<file path="src/rtl/dmem_arbiter.sv">
// Two-requester round-robin arbiter and one-cycle access sequencer for the data memory.
// Optional macro DMEM_ARB_RANGE_CHECK_EN adds r0_err/r1_err and suppresses out-of-range accesses.
module dmem_arbiter #(
  parameter int ADDR_WIDTH = 32,
  parameter int DATA_WIDTH = 32,
  parameter int MEM_WIDTH  = 12
) (
  input  logic                  clk,
  input  logic                  rst,
  input  logic                  r0_req,
  input  logic                  r0_we,
  input  logic [ADDR_WIDTH-1:0] r0_addr,
  input  logic [DATA_WIDTH-1:0] r0_wdata,
  input  logic [3:0]            r0_be,
  output logic                  r0_gnt,
  output logic                  r0_rvalid,
  output logic [DATA_WIDTH-1:0] r0_rdata,
  input  logic                  r1_req,
  input  logic                  r1_we,
  input  logic [ADDR_WIDTH-1:0] r1_addr,
  input  logic [DATA_WIDTH-1:0] r1_wdata,
  input  logic [3:0]            r1_be,
  output logic                  r1_gnt,
  output logic                  r1_rvalid,
  output logic [DATA_WIDTH-1:0] r1_rdata,
  output logic [MEM_WIDTH-1:0]  mem_a,
  output logic [DATA_WIDTH-1:0] mem_wd,
  output logic                  mem_we,
  output logic [3:0]            mem_be,
  input  logic [DATA_WIDTH-1:0] mem_rd
`ifdef DMEM_ARB_RANGE_CHECK_EN
  ,
  output logic                  r0_err,
  output logic                  r1_err
`endif
);

  typedef enum logic {
    IDLE   = 1'b0,
    ACCESS = 1'b1
  } state_t;

  state_t state, state_next;

  logic                  last_grant;
  logic                  grant;
  logic                  pick;
  logic                  lat_id;
  logic                  lat_we;
  logic                  lat_err;
  logic [MEM_WIDTH-1:0]  lat_addr;
  logic [DATA_WIDTH-1:0] lat_wdata;
  logic [3:0]            lat_be;

  logic                  sel_we;
  logic [ADDR_WIDTH-1:0] sel_addr;
  logic [DATA_WIDTH-1:0] sel_wdata;
  logic [3:0]            sel_be;
  logic                  sel_err;

  // On a tie the requester that was not granted last wins.
  always_comb begin
    state_next = state;
    grant      = 1'b0;
    pick       = 1'b0;
    r0_gnt     = 1'b0;
    r1_gnt     = 1'b0;
    case (state)
      IDLE: begin
        if (r0_req || r1_req) begin
          grant      = 1'b1;
          pick       = (r0_req && r1_req) ? ~last_grant : r1_req;
          r0_gnt     = ~pick;
          r1_gnt     = pick;
          state_next = ACCESS;
        end
      end
      ACCESS:  state_next = IDLE;
      default: state_next = IDLE;
    endcase
  end

  assign sel_we    = pick ? r1_we    : r0_we;
  assign sel_addr  = pick ? r1_addr  : r0_addr;
  assign sel_wdata = pick ? r1_wdata : r0_wdata;
  assign sel_be    = pick ? r1_be    : r0_be;

`ifdef DMEM_ARB_RANGE_CHECK_EN
  assign sel_err = |sel_addr[ADDR_WIDTH-1:MEM_WIDTH];
`else
  logic unused_upper;
  assign sel_err      = 1'b0;
  assign unused_upper = |sel_addr[ADDR_WIDTH-1:MEM_WIDTH];
`endif

  always_ff @(posedge clk or posedge rst) begin
    if (rst) begin
      state      <= IDLE;
      last_grant <= 1'b1;
      lat_id     <= 1'b0;
      lat_we     <= 1'b0;
      lat_err    <= 1'b0;
      lat_addr   <= '0;
      lat_wdata  <= '0;
      lat_be     <= '0;
    end else begin
      state <= state_next;
      if (grant) begin
        last_grant <= pick;
        lat_id     <= pick;
        lat_we     <= sel_we;
        lat_err    <= sel_err;
        lat_addr   <= sel_addr[MEM_WIDTH-1:0];
        lat_wdata  <= sel_wdata;
        lat_be     <= sel_be;
      end
    end
  end

  // Strobes decode from state so an asynchronous reset kills a pending write at once.
  assign mem_a  = lat_addr;
  assign mem_wd = lat_wdata;
  assign mem_we = (state == ACCESS) && lat_we && !lat_err;
  assign mem_be = (state == ACCESS) ? lat_be : 4'b0000;

  always_ff @(posedge clk or posedge rst) begin
    if (rst) begin
      r0_rvalid <= 1'b0;
      r1_rvalid <= 1'b0;
      r0_rdata  <= '0;
      r1_rdata  <= '0;
    end else begin
      r0_rvalid <= 1'b0;
      r1_rvalid <= 1'b0;
      if (state == ACCESS) begin
        if (!lat_id) begin
          r0_rvalid <= 1'b1;
          if (!lat_we) r0_rdata <= lat_err ? '0 : mem_rd;
        end else begin
          r1_rvalid <= 1'b1;
          if (!lat_we) r1_rdata <= lat_err ? '0 : mem_rd;
        end
      end
    end
  end

`ifdef DMEM_ARB_RANGE_CHECK_EN
  always_ff @(posedge clk or posedge rst) begin
    if (rst) begin
      r0_err <= 1'b0;
      r1_err <= 1'b0;
    end else begin
      r0_err <= (state == ACCESS) && lat_err && !lat_id;
      r1_err <= (state == ACCESS) && lat_err && lat_id;
    end
  end
`endif

endmodule

</file>
<file path="config.mk">
export PLATFORM = ihp-sg13g2
export DESIGN_NAME = dmem_arbiter
export DESIGN_NICKNAME = d
export VERILOG_FILES = /design/src/rtl/dmem_arbiter.sv
export SDC_FILE = /design/constraint.sdc
export NUM_CORES = 1
export LEC_CHECK = 0
export ABC_AREA = 1
export BUFFER_PORTS_ARGS = -buffer_cell sg13g2_buf_2
export CORE_UTILIZATION = 47
export DETAILED_ROUTE_END_ITERATION = 10
export GPL_ROUTABILITY_DRIVEN = 0
export PLACE_DENSITY = 0.81
export SLEW_MARGIN = 20
export SYNTH_ARGS = -nofsm -noshare
export SYNTH_HDL_FRONTEND = slang
export SYNTH_SLANG_ARGS = --single-unit
</file>
<file path="constraint.sdc">
create_clock -name clk -period 3.3 [get_ports clk]
set_input_delay 0.165 -clock clk [delete_from_list [all_inputs] [get_ports clk]]
set_output_delay 0.165 -clock clk [all_outputs]
set_load 0.005 [all_outputs]
</file>
# Word-level counts from Yosys, hierarchy flattened
# Cells that the tools add are included.
word_totals:
  out_inout_bits: 117
  register_bits: 118
  elab_cells: 38
  in_bits: 174
op_classes:
  n_reduce_logical: 5
  muxes: 17
  bitwise_logic: 5
op_table:
  columns: ["operator", "n"]
  rows:
  - ["$mux 32", 1]
  - ["$mux 1", 12]
  - ["$mux 12", 1]
  - ["$mux 4", 2]
  - ["$reduce_and 3->1", 2]
  - ["$not 1->1", 5]
  - ["$logic_and 1x1->1", 2]
  - ["$pmux 1 s2", 1]
  - ["$logic_or 1x1->1", 1]

# Longest topological paths before layout
# Gate-level depths: netlist (run 1).
logic_depth:
  depth_word: 5
  depth_mapped: 9
  depth_no_buf: 7

# Least setup slack after synthesis (run 1)
# No wires, ideal clock.
synth_timing:
  kind: "register to register"
  startpoint: "register state"
  endpoint: "register lat_id"
  setup_time_ns: 0.119
  slack_ns: 2.486
  arrival_time_ns: 0.695
  n_path_buf: 3
  t_required_ns: 3.181
  synth_period_minus_slack_ns: 0.814
  stages_incl_launch_ff: 8
  cell_sequence: "dfrbpq_1 -> buf_8 -> inv_8 -> nor2b_2 -> buf_8 -> inv_4 -> buf_4 -> a21o_1"
synth_between:
  elab_chain_len: 1
  elab_cells_between_ends: 2
  classes_between: "2 x mux"
synth_lines:
  columns: ["element", "line", "source"]
  rows:
  - ["start: declaration", "43", "state_t state, state_next;"]
  - ["start signal: assignment", "107", "state <= state_next;"]
  - ["$mux 1", "68", "case (state)"]
  - ["end signal: assignment", "110", "lat_id <= pick;"]
  - ["end: declaration", "48", "logic lat_id;"]
# Several ways; a longest one is shown, not always the timed one.
# A chain may end at the register's enable or synchronous reset.

# Worst setup path in the final report (run 1)
layout_timing:
  startpoint: "register last_grant"
  endpoint: "register lat_wdata[22], in the netlist mem_wd[22]"
layout_between:
  elab_chain_len: 5
layout_lines:
  columns: ["element", "line", "source"]
  rows:
  - ["start: declaration", "45", "logic last_grant;"]
  - ["start signal: assignment", "109", "last_grant <= pick;"]
  - ["$not 1->1", "72", "pick = (r0_req && r1_req) ? ~last_grant : r1_req;"]
  - ["$mux 1", "72", null]
  - ["$mux 1", "70", "if (r0_req || r1_req) begin"]
  - ["$mux 1", "68", null]
  - ["$mux 32", "85", "assign sel_wdata = pick ? r1_wdata : r0_wdata;"]
  - ["end signal: assignment", "114", "lat_wdata <= sel_wdata;"]
  - ["end: declaration", "52", "logic [DATA_WIDTH-1:0] lat_wdata;"]
# No other way between the ends.

==> results of run 1 <==
## power groups by stage
stage	logic (mW)	registers (mW)	clock network, mW
6_report	1.01	2.81	2.02
5_1_grt	1.11	2.85	2.11
4_1_cts	1.00	2.81	2.04
3_5_place_dp	0.967	2.81	0
3_3_place_gp	0.938	2.80	0
2_1_floorplan	0.402	2.81	0
## per-stage QoR
| step | hold WS [ns] | setup WS, ns | instances | power, mW |
|---|---|---|---|---|
| 2_1_floorplan | 0.257 | 0.905 | 564 | 3.21 |
| 3_3_place_gp | 0.275 | 1.68 | 847 | 3.74 |
| 3_5_place_dp | 0.275 | 1.67 | 847 | 3.78 |
| 4_1_cts | 0.0000941 | 1.67 | 946 | 5.85 |
| 5_1_grt | 0.00106 | 1.43 | 954 | 6.07 |
| 6_report | 0.0108 | 1.58 | 954 | 5.83 |
## worst max path at each step
| stage | end | slack, ns | from | cells after the start |
|---|---|---|---|---|
| floorplan | last_grant | 0.91 | rst | 1 |
| global placement | mem_wd[29] | 1.68 | r1_req | 10 |
| detailed placement | r1_rdata[31] | 1.67 | state | 9 |
| CTS | r1_rdata[4] | 1.67 | state | 10 |
| global route | mem_wd[22] | 1.43 | last_grant | 10 |
| finish | mem_wd[22] | 1.58 | last_grant | 10 |
## metal layers
layer | global-route usage | up-vias
Metal1 | - | 2762
Metal2 | 0.282 | 2498
Metal3 | 0.153 | 172
Metal4 | 0.00114 | 0
Metal5 | 0 | -
## timing repair
item / CTS / global route
setup endpoints to repair: 0 / 0
hold buffers: 40 / 8
hold endpoints to repair: 54 / 8
gates resized for setup: 0 / 0
## area by class of cell
type / count / area (sq um) / area share
multi-input combinational: 355 / 3040 / 0.213
clock inverter: 10 / 54.4 / 0.00382
sequential: 118 / 5780 / 0.405
inverter: 45 / 263 / 0.0184
clock buffer: 49 / 1500 / 0.105
timing repair buffer: 377 / 3630 / 0.254
## cell usage in the layout, fill, tap and decap left out, types with 7 or more instances in the layout
master,netlist,final
sg13g2_buf_16,0,16
sg13g2_nand3_1,85,85
sg13g2_o21ai_1,65,65
sg13g2_inv_1,43,53
sg13g2_buf_2,5,251
sg13g2_buf_1,12,78
sg13g2_nand4_1,42,42
sg13g2_nand2_1,150,150
sg13g2_buf_8,4,33
sg13g2_dfrbpq_1,118,118
sg13g2_dlygate4sd3_1,0,48
sg13g2_nand2b_1,7,7
## critical path, stage by stage (launching register included)
cell and delay (ns):
sg13g2_dfrbpq_1 0.17, sg13g2_inv_1 0.04, sg13g2_nand2_1 0.10, sg13g2_nand2_2 0.12
sg13g2_buf_1 0.14, sg13g2_buf_1 0.15, sg13g2_buf_1 0.17, sg13g2_buf_1 0.19
sg13g2_nand3_1 0.11, sg13g2_nand3_1 0.05, sg13g2_dlygate4sd3_1 0.36
## cells by family (layout without fill, tap and decap cells)
kind of cell           count (synthesis)  count (layout)
AO/OA/AOI/OAI                         66              66
buffers and inverters                 91             481
flip-flops                           118             118
AND/OR/NAND/NOR                      289             289
## state kept, by name (all words and copies together), names as in the netlist
signal,count
lat_id,1
r1_rvalid,1
state,1
lat_be,4
last_grant,1
r0_rvalid,1
r0_rdata,32
mem_wd,32
mem_a,12
lat_we,1
r1_rdata,32
==> key figures, run 1 <==
Clock tree
  – Clock Sink Count: 118
  – Count of buffers added by post-CTS timing repair for setup: 0
  – CTS HTree Levels: 5
  – Number of buffers added by the clock tree synthesis step: 49
  – CTS tree: done
  – Clock-pin slew on the worst setup and hold paths: 0.03 ns
  – Clock insertion delay at the later pin of the skew report: 0.36 ns
  – Maximum buffer depth of the clock tree: 3
  – Library cell used as clock root buffer: sg13g2_buf_8

Synth
  – Dominant synthesized flop cell: sg13g2_dfrbpq_1
  – Simple logic cell fraction of the synthesized area: 0.252
  – Post-synthesis instance area: 0.00967 sq mm
  – Dominant combinational cell family by area after synthesis: simple AND/OR/NAND/NOR gates
  – Most area-hungry cell type in the Yosys netlist: sg13g2_dfrbpq_1
  – Cell types with the highest counts after synthesis: sg13g2_nand2_1 (150), sg13g2_dfrbpq_1 (118), sg13g2_nand3_1 (85)
  – Synthesized area per cell: 17.1 sq um
  – Multiplexer share of the synthesized area: 0
  – Syn. warnings: 1
  – Synthesized-area fraction occupied by ao, oa, aoi and oai cells: 0.0623
  – Most frequent cell after synthesis: sg13g2_nand2_1
  – Share of synthesized area occupied by flip-flops and latches: 0.598
  – Number of instances in the synthesized netlist: 564
  – Area share of xor/xnor cells in the synthesized design: 0
  – Register bit total from synthesis: 118
  – Number of library cell types mapped by synthesis: 18
  – Synthesized netlist net count: 738
  – Cell types with the largest area share after synthesis: sg13g2_dfrbpq_1 (60%), sg13g2_nand2_1 (11%), sg13g2_nand3_1 (8.0%), sg13g2_o21ai_1 (6.1%), sg13g2_nand4_1 (4.7%)
  – Area share of the largest cell type after synthesis: 0.598

Worst setup path
  – Crit path required time: 3.54 ns
  – FF-to-FF setup slack: 1.58 ns
  – Worst reg2reg path depth: 10
  – R2R Path Start: last_grant
  – Reg-to-Reg End: mem_wd[22]
  – Critical setup path kind: reg -> reg
  – Data arrival time at the worst-slack endpoint: 1.96 ns
  – Maximum fanout along the worst path: 8
  – Setup crit start kind: register
  – Endpoint type of the worst setup path: register

Cells and area
  – Area of all placed cells without fillers: 0.0143 sq mm
  – Ant diodes: 0
  – Share of post-route cells with drive strength above 1: 0.321
  – Core Util, Final: 0.713
  – Count of fill cells added during filler insertion: 879
  – Area growth syn-to-layout: 47.5%
  – Final #Nets: 1,120

Route
  – Total number of vias: 5,432
  – Routed Metal3 length: 10,300 microns
  – Post-DR wirelength/cell: 26.8 microns
  – Metal2 Wirelength: 14,300 microns
  – Count of TritonRoute iterations in the first routing pass: 5
  – Post-detailed-route count of antenna-violating nets: 0
  – Remaining DRCs: 0
  – Initial DRC count: 328
  – Total Metal4 wirelength after detailed routing: 1030 microns
  – DR vias/cell: 5.69
  – Max Used Layer: Metal4
  – Sum of routed wire length over all layers: 25,600 microns

Power and ir drop
  – Flop pwr share: 0.481
  – Leakage component of the power: 493 nW
  – Share of total power consumed by net switching: 0.216
  – Relative contribution of combinational cells to total power: 0.173
  – IR Drop Worst-Case VDD: 0.0111 V
  – Psw: 1.26 mW
  – Share of total power in the clock network: 0.346
  – Power per Cell Area: 409 mW/mm^2
  – Internal power consumption: 4.58 mW

Die
  – Num ports: 291
  – Tap cell count: 0
  – Initial cell density of the core: 0.483
  – Core region area: 0.0200 sq mm
  – Rows: 37
  – Height of the die: 178 microns
  – Die extent in x: 178 microns
  – Die area: 0.0318 sq mm

Hold path
  – Hold path startpoint: r0_addr[1]
  – Hold-critical path endpoint: mem_a[1]
  – Classification of the worst-slack hold path: in -> reg
  – Count of cells along the worst hold path: 3

GRT
  – Remaining global-route overflow: 0
  – Global routing usage summed across all routing layers: 0.105
  – Maximum number of pins on one net before global-route repair: 17
  – Number of antenna violations at the first check in global routing: 0
  – First-pass GRT wire length: 38,100 microns
  – Vias in the first global route: 5,450

STA
  – Max Fclk: 582 MHz
  – Number of max-fanout violations in the final report: 1
  – Headroom to the max-slew limit: 0.871
  – Worst slew pin tran: 0.324 ns
  – Shortest clock period the worst path allows after layout: 1.72 ns
  – Setup_tns: 0 ns
  – Max Clock Skew: 0.00573 ns
  – Final period util: 0.520
  – Setup-violating endpoint count in the final report: 0
  – Setup repair after global routing missed its margin: no
  – Total count of hold-check failures in the final report: 0
  – Number of pins exceeding their max-slew limit in the final report: 0

Placement
  – Port Buffers: 250
  – Cell Area, Placed: 0.0119 sq mm
  – Detailed placement HPWL: 18,700 microns

Run
  – Max-cap check violation count: 0

Status
  – Run status: complete, but fails checks
  – Violated checks: fanout limit
Power figures use the tool's default switching activity.
==> run 2, diff against run 1 <==
--- a/config.mk
+++ b/config.mk
@@ -5,12 +5,12 @@
 export SDC_FILE = /design/constraint.sdc
 export NUM_CORES = 1
 export LEC_CHECK = 0
-export ABC_AREA = 1
+export ABC_AREA = 0
 export BUFFER_PORTS_ARGS = -buffer_cell sg13g2_buf_2
-export CORE_UTILIZATION = 47
+export CORE_UTILIZATION = 43
 export DETAILED_ROUTE_END_ITERATION = 10
 export GPL_ROUTABILITY_DRIVEN = 0
-export PLACE_DENSITY = 0.81
+export PLACE_DENSITY = 0.78
 export SLEW_MARGIN = 20
 export SYNTH_ARGS = -nofsm -noshare
 export SYNTH_HDL_FRONTEND = slang
==> constraint.sdc (replaced) <==
create_clock -name clk -period 1.56 [get_ports clk]
set_input_delay 0.078 -clock clk [delete_from_list [all_inputs] [get_ports clk]]
set_output_delay 0.078 -clock clk [all_outputs]
set_load 0.005 [all_outputs]
==> run 2 against run 1 <==
The run still ends with fanout limit unresolved; cell count down 2.8%; sequential cell count unchanged; global-route usage up 1.3 points; area after synthesis up 0.30%; design area up 8.9%; first-iteration DRC count up 38%; count of clock-buffer cells in the layout unchanged; combinational power up 150%; power up 120%; synthesized cell count down 20%; largest cell class unchanged.
==> key figures, run 2 <==
Worst setup path
  – Critical Path Slowest Stage Cell: sg13g2_dlygate4sd3_1 (unchanged)
  – Critical setup path kind: reg -> reg (unchanged)
  – Sum of buffers and inverters on the critical path: 4 (was 6)
  – Crit path required time: 1.80 ns (was 3.54 ns)
  – Cells along the critical path: buf_1 > nor2b_2 > buf_2 > buf_1 > nand3_1 > nand3_1 > dlygate4sd3_1 (was inv_1 > nand2_1 > nand2_2 > buf_1 > buf_1 > buf_1 > buf_1 > nand3_1 > nand3_1 > dlygate4sd3_1)
  – Endpoint type of the worst setup path: register (unchanged)
  – Setup crit start kind: register (unchanged)
  – Levels on crit path: 7 (was 10)
  – Category of cells accounting for the largest share of critical-path delay: buffers and inverters (unchanged)
  – Biggest cell delay along the critical path: 0.38 ns (was 0.36 ns)
  – Maximum fanout along the worst path: 8 (unchanged)
  – Worst reg2reg path depth: 7 (was 10)
  – Data arrival time at the worst-slack endpoint: 1.74 ns (was 1.96 ns)

STA
  – Worst slew pin tran: 0.270 ns (was 0.324 ns)
  – Headroom to the max-slew limit: 0.892 (was 0.871)
  – Setup-violating endpoint count in the final report: 0 (unchanged)
  – Number of max-fanout violations in the final report: 1 (unchanged)
  – Number of pins exceeding their max-slew limit in the final report: 0 (unchanged)
  – Max Fclk: 666 MHz (was 582 MHz)
  – Total count of hold-check failures in the final report: 0 (unchanged)
  – Setup_tns: 0 ns (unchanged)
  – Max Clock Skew: 0.00726 ns (was 0.00573 ns)
  – Shortest clock period the worst path allows after layout: 1.50 ns (was 1.72 ns)
  – Least setup slack across all paths after layout: 0.0575 ns (was 1.58 ns)
  – Final period util: 0.963 (was 0.520)

Placement
  – Number of cells in the design after placement: 739 (was 847)
  – Detailed placement HPWL: 19,800 microns (was 18,700 microns)
  – Port Buffers: 250 (unchanged)
  – Worst slack at placement: 0.313 ns (was 1.67 ns)

Die
  – Die area: 0.0343 sq mm (was 0.0318 sq mm)
  – Height of the die: 185 microns (was 178 microns)
  – Core region area: 0.0221 sq mm (was 0.0200 sq mm)
  – Die extent in x: 185 microns (was 178 microns)
  – Num ports: 291 (unchanged)
  – Tap cell count: 0 (unchanged)
  – Initial cell density of the core: 0.439 (was 0.483)
  – Rows: 39 (was 37)

Hold path
  – Classification of the worst-slack hold path: in -> reg (unchanged)
  – Count of cells along the worst hold path: 4 (was 3)

Synth
  – Cell types with the highest counts after synthesis: sg13g2_nand3_1 (126), sg13g2_dfrbpq_1 (118), sg13g2_mux2_1 (64) (was sg13g2_nand2_1 (150), sg13g2_dfrbpq_1 (118), sg13g2_nand3_1 (85))
  – Most area-hungry cell type in the Yosys netlist: sg13g2_dfrbpq_1 (unchanged)
  – Multiplexer share of the synthesized area: 0.120 (was 0)
  – Synthesized area per cell: 21.5 sq um (was 17.1 sq um)
  – Cell types with the largest area share after synthesis: sg13g2_dfrbpq_1 (60%), sg13g2_mux2_1 (12%), sg13g2_nand3_1 (12%), sg13g2_o21ai_1 (5.2%), sg13g2_buf_16 (2.8%) (was sg13g2_dfrbpq_1 (60%), sg13g2_nand2_1 (11%), sg13g2_nand3_1 (8.0%), sg13g2_o21ai_1 (6.1%), sg13g2_nand4_1 (4.7%))
  – Post-synthesis instance area: 0.00970 sq mm (was 0.00967 sq mm)
  – Register bit total from synthesis: 118 (unchanged)
  – Area share of the largest cell type after synthesis: 0.596 (was 0.598)
  – Number of instances in the synthesized netlist: 452 (was 564)
  – Syn. warnings: 1 (unchanged)
  – Share of synthesized area occupied by flip-flops and latches: 0.596 (was 0.598)
  – Most frequent cell after synthesis: sg13g2_nand3_1 (was sg13g2_nand2_1)
  – Number of library cell types mapped by synthesis: 20 (was 18)
  – Synthesized netlist net count: 626 (was 738)
  – Area share of xor/xnor cells in the synthesized design: 0 (unchanged)
  – Simple logic cell fraction of the synthesized area: 0.143 (was 0.252)
  – Synthesized-area fraction occupied by ao, oa, aoi and oai cells: 0.0694 (was 0.0623)
  – Dominant combinational cell family by area after synthesis: simple AND/OR/NAND/NOR gates (unchanged)
  – Dominant synthesized flop cell: sg13g2_dfrbpq_1 (unchanged)

Clock tree
  – Clock insertion delay at the later pin of the skew report: 0.36 ns (about the same)
  – Clock Sink Count: 118 (unchanged)
  – Maximum buffer depth of the clock tree: 3 (unchanged)
  – Clock-pin slew on the worst setup and hold paths: 0.02 ns (was 0.03 ns)
  – Library cell used as clock root buffer: sg13g2_buf_8 (unchanged)
  – CTS tree: done (unchanged)
  – CTS HTree Levels: 5 (unchanged)
  – Number of buffers added by the clock tree synthesis step: 49 (unchanged)

Route
  – Initial DRC count: 452 (was 328)
  – Total number of vias: 5,679 (was 5,432)
  – Post-DR wirelength/cell: 33.5 microns (was 26.8 microns)
  – DR vias/cell: 6.13 (was 5.69)
  – Post-detailed-route count of antenna-violating nets: 0 (unchanged)
  – Count of TritonRoute iterations in the first routing pass: 5 (unchanged)
  – Sum of routed wire length over all layers: 31,000 microns (was 25,600 microns)
  – Remaining DRCs: 0 (unchanged)

Cells and area
  – Ant diodes: 0 (unchanged)
  – Area growth syn-to-layout: 60.2% (was 47.5%)
  – Leading cell type in the layout, fill and taps excluded: sg13g2_buf_2 (unchanged)
  – Count of fill cells added during filler insertion: 876 (was 879)
  – Share of post-route cells with drive strength above 1: 0.341 (was 0.321)
  – Sequential Area: 0.00578 sq mm (unchanged)
  – Area used by multi-input combinational logic: 0.00323 sq mm (was 0.00304 sq mm)
  – Most frequent cells in the layout: sg13g2_buf_2 (257), sg13g2_nand3_1 (126), sg13g2_dlygate4sd3_1 (124) (was sg13g2_buf_2 (251), sg13g2_nand2_1 (150), sg13g2_dfrbpq_1 (118))
  – Final #Nets: 1,093 (was 1,120)
  – Number of standard cells in the layout, taps in and fillers out: 927 (was 954)

Run
  – Max-cap check violation count: 0 (unchanged)

Power and ir drop
  – Leakage component of the power: 590 nW (was 493 nW)
  – Power per Cell Area: 824 mW/mm^2 (was 409 mW/mm^2)
  – IR Drop Worst-Case VDD: 0.00933 V (was 0.0111 V)

Status
  – Run status: complete, but fails checks (unchanged)
  – Violated checks: fanout limit (unchanged)

GRT
  – Vias in the first global route: 5,959 (was 5,450)
  – First-pass GRT wire length: 45,600 microns (was 38,100 microns)
  – Global routing usage summed across all routing layers: 0.119 (was 0.105)
  – Maximum number of pins on one net before global-route repair: 17 (unchanged)
  – Number of antenna violations at the first check in global routing: 0 (unchanged)
  – Remaining global-route overflow: 0 (unchanged)
-- run 2: changes by cell type in the layout (fill, tap and decap cells not counted), sizes merged, moves of 5 or more --
cell         before  now
a21oi             0    7
a22oi             0    7
and2              0    8
buf             378  386
dlygate4sd3      48  124
inv              55   12
mux2              0   64
nand2           152    1
nand2b            7    2
nand3            85  126
nand4            42    0
nor2b             1   12
o21ai            65   56
-- run 2: per-stage QoR --
step	cell area, sq um	total power [mW]	util	hold WS, ns
4_1_cts	15500	12.7	0.701	0.0135
3_5_place_dp	11900	8.13	0.539	0.263
5_1_grt	15500	13.2	0.704	0.0217
6_report	15500	12.8	0.704	0.0224
2_1_floorplan	9700	6.92	-	0.194
3_3_place_gp	11900	8.04	0.539	0.263
-- run 2: timing repair --
| item | CTS | global route |
|---|---|---|
| setup endpoints to repair | 0 | 8 |
| hold buffers | 124 | 0 |
| endpoints found under the hold margin | 114 | 0 |
| gates resized for setup | 0 | 1 |
| setup buffers | 0 | 5 |
-- run 2: worst paths after layout --
check                           startpoint            to  slack, ns
worst min register to register      lat_id     r0_rvalid       0.27
min in group asynchronous              rst  r0_rdata[22]       0.37
worst min-delay path            r1_addr[8]      mem_a[8]       0.02
worst max register to register       state     mem_wd[7]       0.06
max in group asynchronous              rst  r1_rdata[31]       0.61
worst max-delay path                 state     mem_wd[7]       0.06
-- run 2: cell type report --
cell class                 instances  share of cell area
multi-input combinational        287               0.208
sequential                       118               0.372
timing repair buffer             461               0.319
inverter                           2            0.000817
clock inverter                    10             0.00350
clock buffer                      49              0.0968
-- run 2: worst reg2reg max path: cells and delay by family, from the launching register on --
| family | cells | stage delay [ns] |
|---|---|---|
| buffers and inverters | 4 | 0.85 |
| and+or+nand+nor | 3 | 0.30 |
| DFF | 1 | 0.22 |
-- run 2: cells by family (layout without fill, tap and decap cells) --
| group | Yosys count | after routing |
|---|---|---|
| AND/OR/NAND/NOR | 151 | 151 |
| flip-flops | 118 | 118 |
| AO/OA/AOI/OAI | 72 | 72 |
| multiplexers | 64 | 64 |
| buffers and inverters | 47 | 522 |
-- run 2: per-layer routing --
metal,routed length (microns),global-route usage
Metal2,15700,0.294
Metal3,13600,0.183
Metal4,1650,0.00995
Metal5,3,0
-- run 2: power breakdown --
part / internal, mW / switching (mW)
Combinational: 1.49 / 1.04
Sequential: 5.57 / 0.439
Clock: 3.05 / 1.23
==> run 3, diff against run 2 <==
--- a/config.mk
+++ b/config.mk
@@ -10,6 +10,7 @@
 export CORE_UTILIZATION = 43
 export DETAILED_ROUTE_END_ITERATION = 10
 export GPL_ROUTABILITY_DRIVEN = 0
+export GPL_TIMING_DRIVEN = 0
 export PLACE_DENSITY = 0.78
 export SLEW_MARGIN = 20
 export SYNTH_ARGS = -nofsm -noshare
==> run 3 against run 2 <==
The run ends with hold timing, fanout limit unresolved; power up 1.7%; sequential share of layout area down 0.99 points; count of clock-buffer cells in the layout unchanged; cell count up 1.4%; design area up 2.7%; setup slack better by 0.020 ns; sequential cell count unchanged; core utilization up 1.9 points; combinational power up 8.7%; wire length up 5.6%; critical path type unchanged.
==> key figures, run 3 (same netlist as run 2, synthesis figures left out) <==
Die
  – Rows: 39 (unchanged)
  – Tap cell count: 0 (unchanged)
  – Die area: 0.0343 sq mm (unchanged)
  – Core region area: 0.0221 sq mm (unchanged)
  – Num ports: 291 (unchanged)
  – Height of the die: 185 microns (unchanged)
  – Die extent in x: 185 microns (unchanged)
  – Initial cell density of the core: 0.439 (unchanged)

Power and ir drop
  – Leakage component of the power: 575 nW (was 590 nW)
  – Share of total power consumed by net switching: 0.212 (was 0.211)
  – Power per Cell Area: 817 mW/mm^2 (was 824 mW/mm^2)
  – Share of total power in the clock network: 0.329 (was 0.334)
  – IR Drop Worst-Case VDD: 0.00614 V (was 0.00933 V)
  – Relative contribution of combinational cells to total power: 0.210 (was 0.197)
  – Total Power: 13.0 mW (was 12.8 mW)
  – Internal power consumption: 10.3 mW (was 10.1 mW)
  – Flop pwr share: 0.460 (was 0.469)
  – Psw: 2.76 mW (was 2.70 mW)

Worst setup path
  – Critical setup path kind: reg -> reg (unchanged)
  – Maximum fanout along the worst path: 8 (unchanged)
  – Endpoint type of the worst setup path: register (unchanged)
  – Setup crit start kind: register (unchanged)
  – Data arrival time at the worst-slack endpoint: 1.72 ns (was 1.74 ns)
  – Crit path required time: 1.80 ns (about the same)

Clock tree
  – Library cell used as clock root buffer: sg13g2_buf_8 (unchanged)
  – CTS HTree Levels: 5 (unchanged)
  – Clock Sink Count: 118 (unchanged)
  – Count of buffers added by post-CTS timing repair for setup: 0 (unchanged)
  – Clock insertion delay at the later pin of the skew report: 0.37 ns (was 0.36 ns)
  – Maximum buffer depth of the clock tree: 3 (unchanged)
  – CTS tree: done (unchanged)
  – Number of buffers added by the clock tree synthesis step: 49 (unchanged)
  – Clock-pin slew on the worst setup and hold paths: 0.03 ns (was 0.02 ns)

STA
  – Max Clock Skew: 0.0127 ns (was 0.00726 ns)
  – Final period util: 0.951 (was 0.963)
  – Setup repair after global routing missed its margin: no
  – Setup-violating endpoint count in the final report: 0 (unchanged)
  – Shortest clock period the worst path allows after layout: 1.48 ns (was 1.50 ns)
  – Final hold slack: -0.0542 ns (was 0.0224 ns)
  – Setup_tns: 0 ns (unchanged)
  – Number of pins exceeding their max-slew limit in the final report: 0 (unchanged)
  – Number of max-fanout violations in the final report: 1 (unchanged)
  – Max Fclk: 674 MHz (was 666 MHz)
  – Total count of hold-check failures in the final report: 1 (was 0)
  – Worst slew pin tran: 0.294 ns (was 0.270 ns)
  – Headroom to the max-slew limit: 0.883 (was 0.892)
  – Least setup slack across all paths after layout: 0.0772 ns (was 0.0575 ns)

Cells and area
  – Area growth syn-to-layout: 64.6% (was 60.2%)
  – Final #Nets: 1,106 (was 1,093)
  – Area of all placed cells without fillers: 0.0160 sq mm (was 0.0155 sq mm)
  – Ant diodes: 0 (unchanged)
  – Most frequent cells in the layout: sg13g2_buf_2 (273), sg13g2_nand3_1 (126), sg13g2_dlygate4sd3_1 (122) (was sg13g2_buf_2 (257), sg13g2_nand3_1 (126), sg13g2_dlygate4sd3_1 (124))
  – Share of post-route cells with drive strength above 1: 0.367 (was 0.341)
  – Number of standard cells in the layout, taps in and fillers out: 940 (was 927)
  – Leading cell type in the layout, fill and taps excluded: sg13g2_buf_2 (unchanged)
  – Core Util, Final: 0.723 (was 0.704)

GRT
  – Remaining global-route overflow: 0 (unchanged)
  – Global routing usage summed across all routing layers: 0.128 (was 0.119)
  – First-pass GRT wire length: 48,300 microns (was 45,600 microns)
  – Vias in the first global route: 5,974 (was 5,959)
  – Number of antenna violations at the first check in global routing: 0 (unchanged)
  – Maximum number of pins on one net before global-route repair: 17 (unchanged)

Route
  – Count of TritonRoute iterations in the first routing pass: 5 (unchanged)
  – Initial DRC count: 479 (was 452)
  – DR vias/cell: 6.18 (was 6.13)
  – Post-DR wirelength/cell: 34.8 microns (was 33.5 microns)
  – Metal2 Wirelength: 16,900 microns (was 15,700 microns)
  – Post-detailed-route count of antenna-violating nets: 0 (unchanged)
  – Remaining DRCs: 0 (unchanged)
  – Total number of vias: 5,813 (was 5,679)
  – Total Metal4 wirelength after detailed routing: 1920 microns (was 1650 microns)
  – Sum of routed wire length over all layers: 32,800 microns (was 31,000 microns)
  – Routed Metal3 length: 13,900 microns (was 13,600 microns)

Placement
  – Cell Area, Placed: 0.0124 sq mm (was 0.0119 sq mm)
  – Worst slack at placement: 0.294 ns (was 0.313 ns)
  – Detailed placement HPWL: 21,300 microns (was 19,800 microns)
  – Number of cells in the design after placement: 759 (was 739)
  – Port Buffers: 250 (unchanged)

Run
  – Max-cap check violation count: 0 (unchanged)

Status
  – Violated checks: hold timing, fanout limit (was fanout limit)
  – Run status: complete, but fails checks (unchanged)

Hold path
  – Classification of the worst-slack hold path: in -> reg (unchanged)
run 3: worst paths after layout:
kind | from | to | slack (ns) | cells after the start
min | r0_wdata[0] | mem_wd[0] | -0.05 | 3
max in group asynchronous | rst | mem_a[4] | 0.78 | 6
max | state | mem_wd[17] | 0.08 | 9
min reg2reg | lat_id | r0_rvalid | 0.28 | 1
max reg2reg | state | mem_wd[17] | 0.08 | 9
min in group asynchronous | rst | mem_wd[31] | 0.16 | 3
run 3: repair_timing:
action / 4_1_cts / 5_1_grt
pin swaps: 0 / 3
hold endpoints to repair: 113 / 0
hold buffers: 123 / 0
resized for setup: 1 / 12
endpoints found under the setup margin: 2 / 28
run 3: final cells by class:
| cell class | instances | area (sq um) |
|---|---|---|
| Inverter | 2 | 12.7 |
| Timing Repair Buffer | 429 | 4700 |
| Multi-Input combinational cell | 287 | 3220 |
| Sequential cell | 118 | 5780 |
| Clock buffer | 49 | 1500 |
| Clock inverter | 10 | 54.4 |
| Buffer | 45 | 689 |
| Fill cell | 855 | 6110 |
run 3: critical path: stages, from the launching register on:
cell and delay (ns):
sg13g2_dfrbpq_1 0.19, sg13g2_buf_8 0.09, sg13g2_buf_4 0.10, sg13g2_nor2b_2 0.05, sg13g2_buf_4 0.12, sg13g2_buf_2 0.10
sg13g2_buf_2 0.13, sg13g2_nand3_1 0.12, sg13g2_nand3_1 0.07, sg13g2_dlygate4sd3_1 0.38
run 3: per-layer routing:
layer   part of all wire  up-vias  GRT usage
Metal5                 0        -          0
Metal4             0.058        0     0.0115
Metal3              0.42      298      0.187
Metal2              0.52     2810      0.330
Metal1                 -     2705          -
run 3: power by group through the flow:
stage	clock [mW]	combinational (mW)	sequential (mW)
floorplan	0	0.996	5.92
global placement	0	2.21	5.93
detailed placement	0	2.30	5.98
CTS	4.28	2.66	5.97
global route	4.48	2.93	6.08
finish	4.29	2.74	6.00
